$ cat config.mk
export PLATFORM = asap7
export DESIGN_NAME = multi_counter_sched
export DESIGN_NICKNAME = d
export VERILOG_FILES = /design/src/rtl/multi_counter_variants_pkg.sv /design/src/rtl/multi_counter_sched_tagq.sv /design/src/rtl/multi_counter_sched.sv
export SDC_FILE = /design/constraint.sdc
export NUM_CORES = 1
export LEC_CHECK = 0
export BUFFER_PORTS_ARGS = -buffer_cell BUFx3_ASAP7_75t_R
export CORE_ASPECT_RATIO = 0.5
export CORE_UTILIZATION = 40
export CORNER = BC
export CTS_CLUSTER_SIZE = 24
export DETAILED_ROUTE_END_ITERATION = 8
export PLACE_DENSITY = 0.69
export SETUP_SLACK_MARGIN = 2.0
export SYNTH_ARGS = -nofsm -noshare
export SYNTH_HDL_FRONTEND = slang
export SYNTH_SLANG_ARGS = --single-unit
$ cat constraint.sdc
# times in ps, capacitances in fF
create_clock -name clk -period 730 [get_ports clk]
set_input_delay 0 -clock clk [delete_from_list [all_inputs] [get_ports clk]]
set_output_delay 0 -clock clk [all_outputs]
set_load 2 [all_outputs]
$ cat src/rtl/multi_counter_variants_pkg.sv
// Shared opcode encoding for the multi-counter family, plus a width helper
// that keeps zero-width vectors out of degenerate parameterisations.
package multi_counter_variants_pkg;

   typedef enum logic [1:0] {
      OP_INIT = 2'd0,
      OP_INCR = 2'd1,
      OP_DECR = 2'd2,
      OP_QRY  = 2'd3
   } op_t;

   function automatic int unsigned clog2_min1(input int unsigned v);
      return (v > 1) ? $clog2(v) : 1;
   endfunction

endpackage

$ cat src/rtl/multi_counter_sched_tagq.sv
// In-order FIFO of requester indices that own outstanding queries.
// The caller never pushes when full and never pops when empty.
module multi_counter_sched_tagq
   import multi_counter_variants_pkg::*;
#(
   parameter int unsigned D = 4,
   parameter int unsigned W = 2
) (
   input  logic                     clk,
   input  logic                     rst,
   input  logic                     push,
   input  logic [W-1:0]             push_dat,
   input  logic                     pop,
   output logic [W-1:0]             head,
   output logic [$clog2(D+1)-1:0]   count,
   output logic                     full,
   output logic                     empty
);

   localparam int unsigned PW = clog2_min1(D);
   localparam int unsigned CW = $clog2(D + 1);

   logic [W-1:0]  mem_q [D];
   logic [PW-1:0] wr_q, rd_q;
   logic [CW-1:0] cnt_q;

   function automatic logic [PW-1:0] wrap_inc(input logic [PW-1:0] p);
      return (p == PW'(D - 1)) ? '0 : p + PW'(1);
   endfunction

   always_ff @(posedge clk) begin
      if (rst) begin
         wr_q  <= '0;
         rd_q  <= '0;
         cnt_q <= '0;
      end else begin
         if (push) wr_q <= wrap_inc(wr_q);
         if (pop)  rd_q <= wrap_inc(rd_q);
         case ({push, pop})
            2'b10:   cnt_q <= cnt_q + CW'(1);
            2'b01:   cnt_q <= cnt_q - CW'(1);
            default: cnt_q <= cnt_q;
         endcase
      end
   end

   always_ff @(posedge clk) begin
      if (push) mem_q[wr_q] <= push_dat;
   end

   assign head  = mem_q[rd_q];
   assign count = cnt_q;
   assign full  = (cnt_q == CW'(D));
   assign empty = (cnt_q == '0);

endmodule

$ cat src/rtl/multi_counter_sched.sv
// Round-robin command scheduler in front of the shared counter datapath;
// routes query responses back to the requester that issued them.
module multi_counter_sched
   import multi_counter_variants_pkg::*;
#(
   parameter int unsigned W = 32,
   parameter int unsigned N = 32,
   parameter int unsigned R = 4,
   parameter int unsigned D = 4
) (
   input  logic                           clk,
   input  logic                           rst,
   input  logic [R-1:0]                   req_vld,
   input  op_t  [R-1:0]                   req_op,
   input  logic [R-1:0][$clog2(N)-1:0]    req_id,
   input  logic [R-1:0][W-1:0]            req_dat,
   output logic [R-1:0]                   req_acc,
   input  logic                           busy,
   output logic                           cmd_pass_r,
   output op_t                            cmd_op_r,
   output logic [$clog2(N)-1:0]           cmd_id_r,
   output logic [W-1:0]                   cmd_dat_r,
   input  logic                           rsp_pass,
   input  logic [W-1:0]                   rsp_dat,
   output logic [R-1:0]                   rsp_vld_r,
   output logic [W-1:0]                   rsp_dat_r,
   output logic                           err_r
);

   localparam int unsigned RW = $clog2(R);

   logic [RW-1:0]          ptr_q, ptr_d;
   logic                   gnt_vld;
   logic [RW-1:0]          gnt_idx;
   logic [RW-1:0]          idx;
   int unsigned            cand;
   logic                   q_push, q_pop, q_full, q_empty;
   logic [RW-1:0]          q_head;
   logic [$clog2(D+1)-1:0] q_count;

   // Eligibility, rotating search from ptr_q and the pointer update share one block.
   always_comb begin
      gnt_vld = 1'b0;
      gnt_idx = '0;
      idx     = '0;
      cand    = 0;
      req_acc = '0;
      for (int unsigned k = 0; k < R; k++) begin
         cand = (32'(ptr_q) + k) % R;
         idx  = RW'(cand);
         if (!gnt_vld && !rst && !busy && req_vld[idx] &&
             (req_op[idx] != OP_QRY || !q_full)) begin
            gnt_vld = 1'b1;
            gnt_idx = idx;
         end
      end
      req_acc[gnt_idx] = gnt_vld;
      ptr_d = ptr_q;
      if (gnt_vld) ptr_d = (gnt_idx == RW'(R - 1)) ? '0 : gnt_idx + RW'(1);
   end

   assign q_push = gnt_vld && (req_op[gnt_idx] == OP_QRY);
   // Pop-on-empty is dropped here, so a push into an empty queue never pairs with a pop.
   assign q_pop  = rsp_pass && !q_empty;

   multi_counter_sched_tagq #(
      .D (D),
      .W (RW)
   ) u_tagq (
      .clk      (clk),
      .rst      (rst),
      .push     (q_push),
      .push_dat (gnt_idx),
      .pop      (q_pop),
      .head     (q_head),
      .count    (q_count),
      .full     (q_full),
      .empty    (q_empty)
   );

   always_ff @(posedge clk) begin
      if (rst) begin
         ptr_q      <= '0;
         cmd_pass_r <= 1'b0;
         rsp_vld_r  <= '0;
         err_r      <= 1'b0;
      end else begin
         ptr_q      <= ptr_d;
         cmd_pass_r <= gnt_vld;
         rsp_vld_r  <= '0;
         if (q_pop) rsp_vld_r[q_head] <= 1'b1;
         if (rsp_pass && q_empty) err_r <= 1'b1;
      end
   end

   always_ff @(posedge clk) begin
      if (gnt_vld) begin
         cmd_op_r  <= req_op[gnt_idx];
         cmd_id_r  <= req_id[gnt_idx];
         cmd_dat_r <= req_dat[gnt_idx];
      end
      if (q_pop) rsp_dat_r <= rsp_dat;
   end

endmodule

==> results.cfg, run 1 <==
[place]
portBuffers = 276
gp_congestion = 0.559
post-dp-hpwl_um = 1820

[power_and_ir_drop]
peakVddDrop_mv = 3.36
leakagePower_nw = 79.7
p_total_mw = 1.66
powerDensity_nw_per_um2 = 13300

[final_layout]
fill_cells = 1016
drive_above_1_share = 0.618
layout.nets = 1360
antenna_cells = 0
layout-area-overhead-vs-synth_pct = 52.6

[clock_tree]
cts_max_level = 3
clock_latency_ps = 51
ctsLongestPathBuffers = 2
cts_tree = done
cts.repair.resized = 0
cts-root-buf = BUFx4
cts.sinks = 96
cts_made_buffers = 9
cts.clk_slew.worst_paths_ps = 23

[detailed_routing]
drc = 0
vias = 8644
drt_iter0_drc = 172
vias_per_cell = 6.95
dr.pass1.iters = 3
wl_per_cell_um = 2.14
drt_wl_total_um = 2660
ant_nets = 0

[yosys]
synth_nets = 866
syn_area_um2 = 81.8
synth_comb_area_leader = compound AO/OA/AOI/OAI gates
ys_ff_latch = 96
postSynthCellCount = 670
synthAdderAreaFrac = 0
synth_top_area_cell = DFFHQNx1
yosysWarningCount = 1
netlist.area_leader.share = 0.342
yosys.area_share.simple = 0.223
async_reset_ff_frac = 0
synth-seq-area-share = 0.342
synth_xor_area_frac = 0.00999
synth_compound_area_frac = 0.322
netlist_top_cells_area = DFFHQNx1 34%, AO21x1 9.0%, AO222x2 7.9%
syn-mean-instance-area_um2 = 0.122
yosysUniqueCellTypes = 41
synthFlopType = DFFHQNx1

[critical_path]
r2r_setup_slack_ps = 183
cp_data_arrival_time_ps = 598
critical_path_required_ps = 781
path_max_fanout = 42
end_kind = flop
r2r_end = cmd_dat_r[19]$_DFFE_PP_
critPathKind = flop to flop
reg2reg_depth = 11
r2r_start = ptr_q[0]$_SDFFE_PP0P_
worstSetupStartpointType = flop

[min_path]
hold_path.class = input pin to flop
min_to = u_tagq.count[2]$_SDFFE_PP0P_
min-delay-start = req_op[4]
min_path_cells = 5

[floorplanning]
initial_core_util = 0.406
core_area_um2 = 201
die_h_um = 12.1
io_pins = 277
row_count = 37
die-area_um2 = 269
dieWidth_um = 22.2

[timing]
min_period_over_period = 0.749
relSlewSlack = 0.245
setup-violations-final = 0
drv_slew = 0
max_freq_ghz = 1.83
rsz0062_at_grt = false
fin_tns_setup_ps = 0
final_hold_viol_count = 0
min_period_ps = 547
finClkSkew_ps = 3.69
worst_hold_slack_ps = 1.86
worst_slew_pin_slew_ps = 242

[grt]
grt_first_pass_wirelength_um = 4030
grt_max_degree = 43
grtUsageTotal = 0.117
grt-ovfl-total = 0
grt_pass1_vias = 8180

[run_status]
status = completed

[job]
maxCapViolCount = 0
metal layers:
metal  routed length (µm)  global-route usage
M3                   1240               0.226
M5                    214              0.0554
M4                    327              0.0495
M7                      0                   0
M6                      0                   0
M2                    882               0.242
how the worst max path moves through the flow:
stage                                      from                           end  slack [ps]  cells after the start
final                     ptr_q[0]$_SDFFE_PP0P_       cmd_dat_r[19]$_DFFE_PP_         183                     11
after global routing      ptr_q[0]$_SDFFE_PP0P_       cmd_dat_r[19]$_DFFE_PP_         172                     11
after CTS                 ptr_q[0]$_SDFFE_PP0P_       cmd_dat_r[19]$_DFFE_PP_         203                     11
after detailed placement  ptr_q[0]$_SDFFE_PP0P_  u_tagq.mem_q[0][0]$_DFFE_PP_         212                     10
after global placement    ptr_q[0]$_SDFFE_PP0P_  u_tagq.mem_q[0][0]$_DFFE_PP_         223                     10
after floorplan           ptr_q[0]$_SDFFE_PP0P_  u_tagq.mem_q[0][1]$_DFFE_PP_         404                     13
power by group:
group	switching (mW)	leakage (nW)	internal, mW
clock network	0.0744	1.58	0.0571
logic	0.491	63.5	0.622
registers	0.0416	14.6	0.371
critical path, cell delays in order, from the launching register on:
cell and delay (ps):
DFFHQNx1 74, INVx2 40, AOI21x1 21, OA211x2 29
AO21x1 19, OAI21x1 93, NAND2x1 119, AO21x1 41
AO222x2 30, BUFx2 14, OA21x2 16, BUFx2 14
area by class of cell:
class                           instances  area, µm²  area share
Tap cell                               74       2.16      0.0173
Timing Repair Buffer                  535       43.2       0.346
Inverter                               94       4.13      0.0331
Sequential cell                        96       28.0       0.224
Multi-Input combinational cell        428       45.3       0.363
Clock buffer                           12       1.55      0.0124
Clock inverter                          4      0.394     0.00315
synth_stat cells (2+ instances only):
library cell / n
AND2x2: 53
AND3x1: 53
AND4x1: 7
AND5x1: 4
AO211x2: 6
AO21x1: 84
AO222x2: 37
AOI211x1: 2
AOI21x1: 18
AOI221x1: 2
AOI22x1: 3
BUFx2: 43
BUFx3: 2
BUFx6f: 6
DFFHQNx1: 96
INVx1: 93
NAND2x1: 13
NOR2x1: 10
OA211x2: 10
OA21x2: 48
OA31x2: 2
OAI21x1: 2
OAI22x1: 2
OR2x2: 5
OR3x1: 46
OR4x1: 6
XNOR2x2: 2
XOR2x2: 2
flip-flops by register name, summed over array words and instances (netlist names), named ones only:
| name | count |
|---|---|
| cmd_op_r | 2 |
| cmd_pass_r | 1 |
| cmd_dat_r | 32 |
| cmd_id_r | 5 |
| err_r | 1 |
| ptr_q | 2 |
| rsp_dat_r | 32 |
| u_tagq.wr_q | 2 |
| u_tagq.mem_q | 8 |
| u_tagq.rd_q | 2 |
| u_tagq.count | 3 |
| rsp_vld_r | 4 |
through the flow:
step           area (µm²)  cells  setup slack (ps)   util
2_1_floorplan        81.8    670               404      -
3_3_place_gp          104    969               223  0.516
3_5_place_dp          104    970               212  0.517
4_1_cts               120   1184               203  0.599
5_1_grt               125   1243               172  0.620
6_report              125   1243               183  0.620
cell families (layout without fill, tap and decap cells):
logic type	after synthesis	after routing
compound gates	221	221
xor+xnor	5	5
buf+inv	146	645
flops	96	96
simple gates	202	202
layout by cell type (no fill, tap or decap), drive strengths merged:
master,synthesis,routed
OAI21,2,2
NAND3,1,1
AO22,2,2
AND5,4,4
AO222,37,37
AOI221,2,2
AO31,1,1
AOI211,2,2
AO21,85,85
AO211,6,6
OA31,2,2
OR4,6,6
INV,94,98
NOR3,1,1
AOI22,3,3
XNOR2,3,3
AND4,7,7
OR3,47,47
NAND2,14,14
AOI21,18,18
OR2,5,5
BUF,52,547
AND2,53,53
OAI22,2,2
OR5,1,1
NOR2,10,10
AO221,1,1
XOR2,2,2
AND3,53,53
OA211,10,10
OA21,48,48
DFFHQN,96,96
what timing repair did:
item	in CTS	in global routing
hold buffers	198	59
setup buffers	0	0
hold endpoints to repair	81	17
Note: power is estimated with default switching activity, not from simulation.
==> run 2, diff against run 1 <==
--- a/config.mk
+++ b/config.mk
@@ -11,7 +11,7 @@
 export CORNER = BC
 export CTS_CLUSTER_SIZE = 24
 export DETAILED_ROUTE_END_ITERATION = 8
-export PLACE_DENSITY = 0.69
+export PLACE_DENSITY = 0.72
 export SETUP_SLACK_MARGIN = 2.0
 export SYNTH_ARGS = -nofsm -noshare
 export SYNTH_HDL_FRONTEND = slang
==> constraint.sdc (replaced) <==
# times in ps, capacitances in fF
create_clock -name clk -period 495 [get_ports clk]
set_input_delay 0 -clock clk [delete_from_list [all_inputs] [get_ports clk]]
set_output_delay 0 -clock clk [all_outputs]
set_load 2 [all_outputs]
==> run 2 against run 1 <==
Effect of this change:
- clock power grew 28%
- design area grew 0.15%
- worst hold slack lost 0.28 ps
- clock-buffer cell count shrank 1
- critical endpoint is now cmd_dat_r[31]$_DFFE_PP_
- non-clock buffer count grew 5
- maximum frequency grew 40%
==> results.cfg, run 2 (synthesized netlist as in run 1, its figures left out) <==
[clock_tree]
cts-root-buf = BUFx4
clock_latency_ps = 50
cts.clk_slew.worst_paths_ps = 23
ctsLongestPathBuffers = 2
cts_max_level = 3
cts_made_buffers = 9
cts.sinks = 96
cts.repair.resized = 0
cts_tree = done

[critical_path]
critical-path-top-delay-family = compound AO/OA/AOI/OAI gates
critical_path_required_ps = 545
critPathKind = flop to flop
cp_data_arrival_time_ps = 441
path_max_fanout = 36
path_buf_inv = 2
worstSetupStartpointType = flop
end_kind = flop
worstPathCellList = XOR2x2, OA211x2, AOI211x1, AOI221x1, AO221x1, AND2x2, AND2x2, AO222x2, BUFx2, OA21x2, BUFx2
cpPeakStageDelay_ps = 77
cp_slowest_cell = DFFHQNx1

[final_layout]
final_cell_mix = 283 x BUFx3, 257 x BUFx2, 96 x DFFHQNx1, 93 x INVx1, 84 x AO21x1
final_common_cell = BUFx3
layout-area-overhead-vs-synth_pct = 52.9
fin_cells = 1248
reg_top3 = cmd_dat_r (32), rsp_dat_r (32), u_tagq.mem_q (8)
layout.nets = 1365
drive_above_1_share = 0.619
antenna_cells = 0

[place]
gp_congestion = 0.566
portBuffers = 276
pre_cts_slack_ps = 131
placedCellCount = 976
post-dp-hpwl_um = 1840

[detailed_routing]
dr.pass1.iters = 4
drc = 0
ant_nets = 0
vias_per_cell = 6.91
drt_wl_total_um = 2720
vias = 8625
drt_iter0_drc = 183
wl_per_cell_um = 2.18

[power_and_ir_drop]
peakVddDrop_mv = 4.78
leakagePower_nw = 79.7
powerDensity_nw_per_um2 = 19400
p_total_mw = 2.42

[floorplanning]
die_h_um = 12.1
core_area_um2 = 201
dieWidth_um = 22.2
initial_core_util = 0.406
io_pins = 277
row_count = 37
die-area_um2 = 269

[job]
maxCapViolCount = 0

[timing]
fin_tns_setup_ps = 0
drv_slew = 0
finClkSkew_ps = 3.78
min_period_ps = 391
min_period_over_period = 0.789
setup-violations-final = 0
max_freq_ghz = 2.56
final_hold_viol_count = 0
worst_hold_slack_ps = 1.58
worst_slew_pin_slew_ps = 215
relSlewSlack = 0.327
rsz0062_at_grt = false
fin_ws_ps = 104

[grt]
grtUsageTotal = 0.119
grt-ovfl-total = 0
grt_pass1_vias = 8151
grt_first_pass_wirelength_um = 4070
grt_max_degree = 41

[run_status]
status = completed

[min_path]
hold_path.class = input pin to flop
==> run 2: cell count changes in the layout (fill, tap and decap cells not counted), sizes merged <==
cell	previous run	this run
BUF	547	551
CKINVDC	0	1
==> run 2: through the flow <==
| stage | cell area, µm² | utilization |
|---|---|---|
| after floorplan | 81.8 | - |
| after global placement | 105 | 0.519 |
| after detailed placement | 105 | 0.519 |
| after CTS | 121 | 0.601 |
| after global routing | 125 | 0.621 |
| final | 125 | 0.621 |
==> run 2: final timing paths <==
kind,from,to,slack [ps],depth (start not counted)
max,ptr_q[0]$_SDFFE_PP0P_,cmd_dat_r[31]$_DFFE_PP_,104,11
min,req_op[4],u_tagq.count[2]$_SDFFE_PP0P_,2,5
max reg2reg,ptr_q[0]$_SDFFE_PP0P_,cmd_dat_r[31]$_DFFE_PP_,104,11
min reg2reg,cmd_op_r[0]$_DFFE_PP_,cmd_op_r[0]$_DFFE_PP_,37,1
==> run 2: what timing repair did <==
| item | CTS | global route |
|---|---|---|
| hold endpoints to repair | 85 | 15 |
| hold buffers | 201 | 55 |
| setup buffers | 0 | 0 |
==> run 2: power breakdown <==
group          internal, mW  total, mW  switching, mW
combinational         0.914       1.64          0.731
clock                0.0590      0.169          0.110
sequential            0.548      0.610         0.0618
total                  1.52       2.42          0.903
==> run 2: final cells by class <==
class                           count  area (µm²)
Clock buffer                       11        1.11
Clock inverter                      5       0.685
Fill cell                         973        76.2
Inverter                           94        4.13
Multi-Input combinational cell    428        45.3
Sequential cell                    96        28.0
Tap cell                           74        2.16
Timing Repair Buffer              540        43.6
==> run 2: worst min-delay path, delay by kind of cell <==
kind / cells / cell delay [ps]
compound gates: 2 / 19
buf+inv: 1 / 12
simple gates: 2 / 33
==> run 2: routing by layer <==
| layer | vias up | routed length, µm | GRT usage |
|---|---|---|---|
| M7 | - | 0 | 0 |
| M6 | 0 | 0 | 0 |
| M5 | 2 | 186 | 0.0508 |
| M4 | 214 | 368 | 0.0499 |
| M3 | 692 | 1270 | 0.234 |
| M2 | 4345 | 893 | 0.250 |
| M1 | 3372 | - | - |
==> run 3, diff against run 2 <==
--- a/config.mk
+++ b/config.mk
@@ -5,6 +5,7 @@
 export SDC_FILE = /design/constraint.sdc
 export NUM_CORES = 1
 export LEC_CHECK = 0
+export ABC_AREA = 1
 export BUFFER_PORTS_ARGS = -buffer_cell BUFx3_ASAP7_75t_R
 export CORE_ASPECT_RATIO = 0.5
 export CORE_UTILIZATION = 40
==> constraint.sdc (replaced) <==
# times in ps, capacitances in fF
create_clock -name clk -period 340 [get_ports clk]
set_input_delay 0 -clock clk [delete_from_list [all_inputs] [get_ports clk]]
set_output_delay 0 -clock clk [all_outputs]
set_load 2 [all_outputs]
==> run 3 against run 2 <==
Effect of this change:
- the run now ends with setup timing unresolved
- critical path depth rose by 8
- sequential share of layout area fell by 1.8 points
- final cell count rose by 12%
- die area fell by 3.8%
==> results.cfg, run 3 <==
[run_status]
status = finished with violations
violations = setup timing

[place]
gp_congestion = 0.577
pre_cts_slack_ps = -3.43
portBuffers = 276
post-dp-hpwl_um = 1630
dpl_cell_area_um2 = 105
placedCellCount = 1000

[timing]
drv_slew = 0
setup-violations-final = 6
fin_tns_setup_ps = -6.06
worst_slew_pin_slew_ps = 116
finClkSkew_ps = 4.11
max_freq_ghz = 2.92
min_period_over_period = 1.01
relSlewSlack = 0.637
min_period_ps = 343
rsz0062_at_grt = true
fin_ws_ps = -2.64
final_hold_viol_count = 0

[power_and_ir_drop]
swShare = 0.399
peakVddDrop_mv = 6.86
power_frac_seq = 0.261
p_total_mw = 3.34
p_comb_frac = 0.665
p_switching_mw = 1.34
powerDensity_nw_per_um2 = 24600
leakagePower_nw = 85.2
p_int_mw = 2.01
p_clk_frac = 0.074

[final_layout]
fin_area_um2 = 136
layout-area-overhead-vs-synth_pct = 74.1
multiInputGateArea_um2 = 42.3
reg_top3 = cmd_dat_r (32), rsp_dat_r (32), u_tagq.mem_q (8)
final_cell_mix = 367 x BUFx2, 308 x BUFx3, 112 x INVx1, 95 x DFFHQNx1, 81 x AO21x1
fin_cells = 1399
seqCellArea_um2 = 28.0
final_common_cell = BUFx2
drive_above_1_share = 0.599
fill_cells = 823
layout.nets = 1518
antenna_cells = 0

[floorplanning]
initial_core_util = 0.408
die-area_um2 = 259
core_area_um2 = 192
die_h_um = 11.9
io_pins = 277
dieWidth_um = 21.8
row_count = 36

[yosys]
syn-mean-instance-area_um2 = 0.120
synthTopCellsByCount = 115 x INVx1, 96 x DFFHQNx1, 81 x AO21x1
ys_ff_latch = 96
async_reset_ff_frac = 0
yosysUniqueCellTypes = 27
postSynthCellCount = 651
yosysMostFrequentCell = INVx1
synth-seq-area-share = 0.358
synthFlopType = DFFHQNx1
netlist_top_cells_area = DFFHQNx1 36%, AO22x1 12%, AO21x1 9.1%
netlist.area_leader.share = 0.358
yosysWarningCount = 1
synth_nets = 847
synth_top_area_cell = DFFHQNx1
syn_area_um2 = 78.2

[critical_path]
worstSetupStartpointType = flop
reg2reg_depth = 19
end_kind = flop
path_max_fanout = 7
r2r_end = u_tagq.mem_q[3][1]$_DFFE_PP_
r2r_start = ptr_q[0]$_SDFFE_PP0P_
critical_path_required_ps = 383
crit_start = ptr_q[0]$_SDFFE_PP0P_
r2r_setup_slack_ps = -3
critPathKind = flop to flop
cp_data_arrival_time_ps = 386
worstSetupEndpoint = u_tagq.mem_q[3][1]$_DFFE_PP_

[grt]
grt_first_pass_wirelength_um = 3810
grtUsageTotal = 0.115
grt_max_degree = 42
grt_pass1_vias = 7921
grt-ovfl-total = 0

[clock_tree]
cts-root-buf = BUFx4
cts_made_buffers = 9
ctsLongestPathBuffers = 2
cts_max_level = 3
clock_latency_ps = 51
cts.sinks = 96
cts.clk_slew.worst_paths_ps = 23
cts_tree = done

[job]
maxCapViolCount = 0

[detailed_routing]
vias = 8903
ant_nets = 0
drc = 0
dr.pass1.iters = 4
drt_iter0_drc = 121
wl_per_cell_um = 2.03
vias_per_cell = 6.36
drt_wl_total_um = 2840

[min_path]
min-delay-start = req_dat[1]
hold_path.class = input pin to flop
-- run 3: worst max-delay path, stage by stage (launching register included) --
cell and delay [ps]:
DFFHQNx1 44, BUFx6f 21, BUFx6f 17, AOI21x1 14, NOR2x1 16, OAI21x1 16, NAND2x1 12, NOR2x2 13
INVx2 9, NAND3x1 17, AOI21x1 20, BUFx3 21, NAND2x1 8, AOI21x1 8, OAI21x1 13, NOR2x2 18
NAND2x2 21, NOR2x2 16, NOR2x1 10, AO21x2 13
-- run 3: cells by family (layout without fill, tap and decap cells) --
logic type | Yosys count | after routing | share of synthesized area
buffers and inverters | 156 | 832 | 0.110
XOR/XNOR | 2 | 2 | 0.00429
AO/OA/AOI/OAI | 249 | 249 | 0.348
flip-flops | 96 | 96 | 0.358
AND/OR/NAND/NOR | 148 | 148 | 0.180
-- run 3: power groups by stage --
stage / registers [mW] / clock network, mW / logic (mW)
3_5_place_dp: 0.888 / 0 / 1.93
5_1_grt: 0.881 / 0.262 / 2.31
2_1_floorplan: 0.892 / 0 / 1.42
3_3_place_gp: 0.887 / 0 / 1.92
4_1_cts: 0.869 / 0.251 / 2.07
6_report: 0.873 / 0.247 / 2.22
-- run 3: routing by layer --
metal	vias up	routed length, µm	GRT usage
M1	3516	-	-
M2	4422	951	0.240
M5	6	204	0.0412
M6	4	0	0
M7	-	4	0
M3	749	1320	0.233
M4	206	358	0.0458
-- run 3: what timing repair did --
action                                  CTS  global route
gates cloned                              4             3
setup buffers                             5             4
pin swaps                                12            12
endpoints found under the setup margin    7            54
endpoints found under the hold margin    81            38
hold buffers                            206           161
gates resized for setup                   7            32
-- run 3: cell type report --
class	count	area share
Timing Repair Buffer	697	0.417
Inverter	119	0.0396
Multi-Input combinational cell	399	0.310
Clock buffer	11	0.00846
Clock inverter	5	0.00353
Sequential cell	96	0.206
Tap cell	72	0.0154
-- run 3: how the worst min path moves through the flow --
stage,to,cells past startpoint
floorplan,u_tagq.count[0]$_SDFFE_PP0P_,1
global placement,u_tagq.count[0]$_SDFFE_PP0P_,2
detailed placement,u_tagq.count[0]$_SDFFE_PP0P_,2
CTS,cmd_id_r[3]$_DFFE_PP_,4
global route,cmd_dat_r[31]$_DFFE_PP_,5
finish,cmd_dat_r[1]$_DFFE_PP_,5
-- run 3: per-stage QoR --
stage | utilization | hold WS [ps]
floorplan | - | -2.15
global placement | 0.549 | 15.6
detailed placement | 0.549 | 16.1
CTS | 0.641 | -14.4
finish | 0.711 | 0.942
global route | 0.711 | -0.636
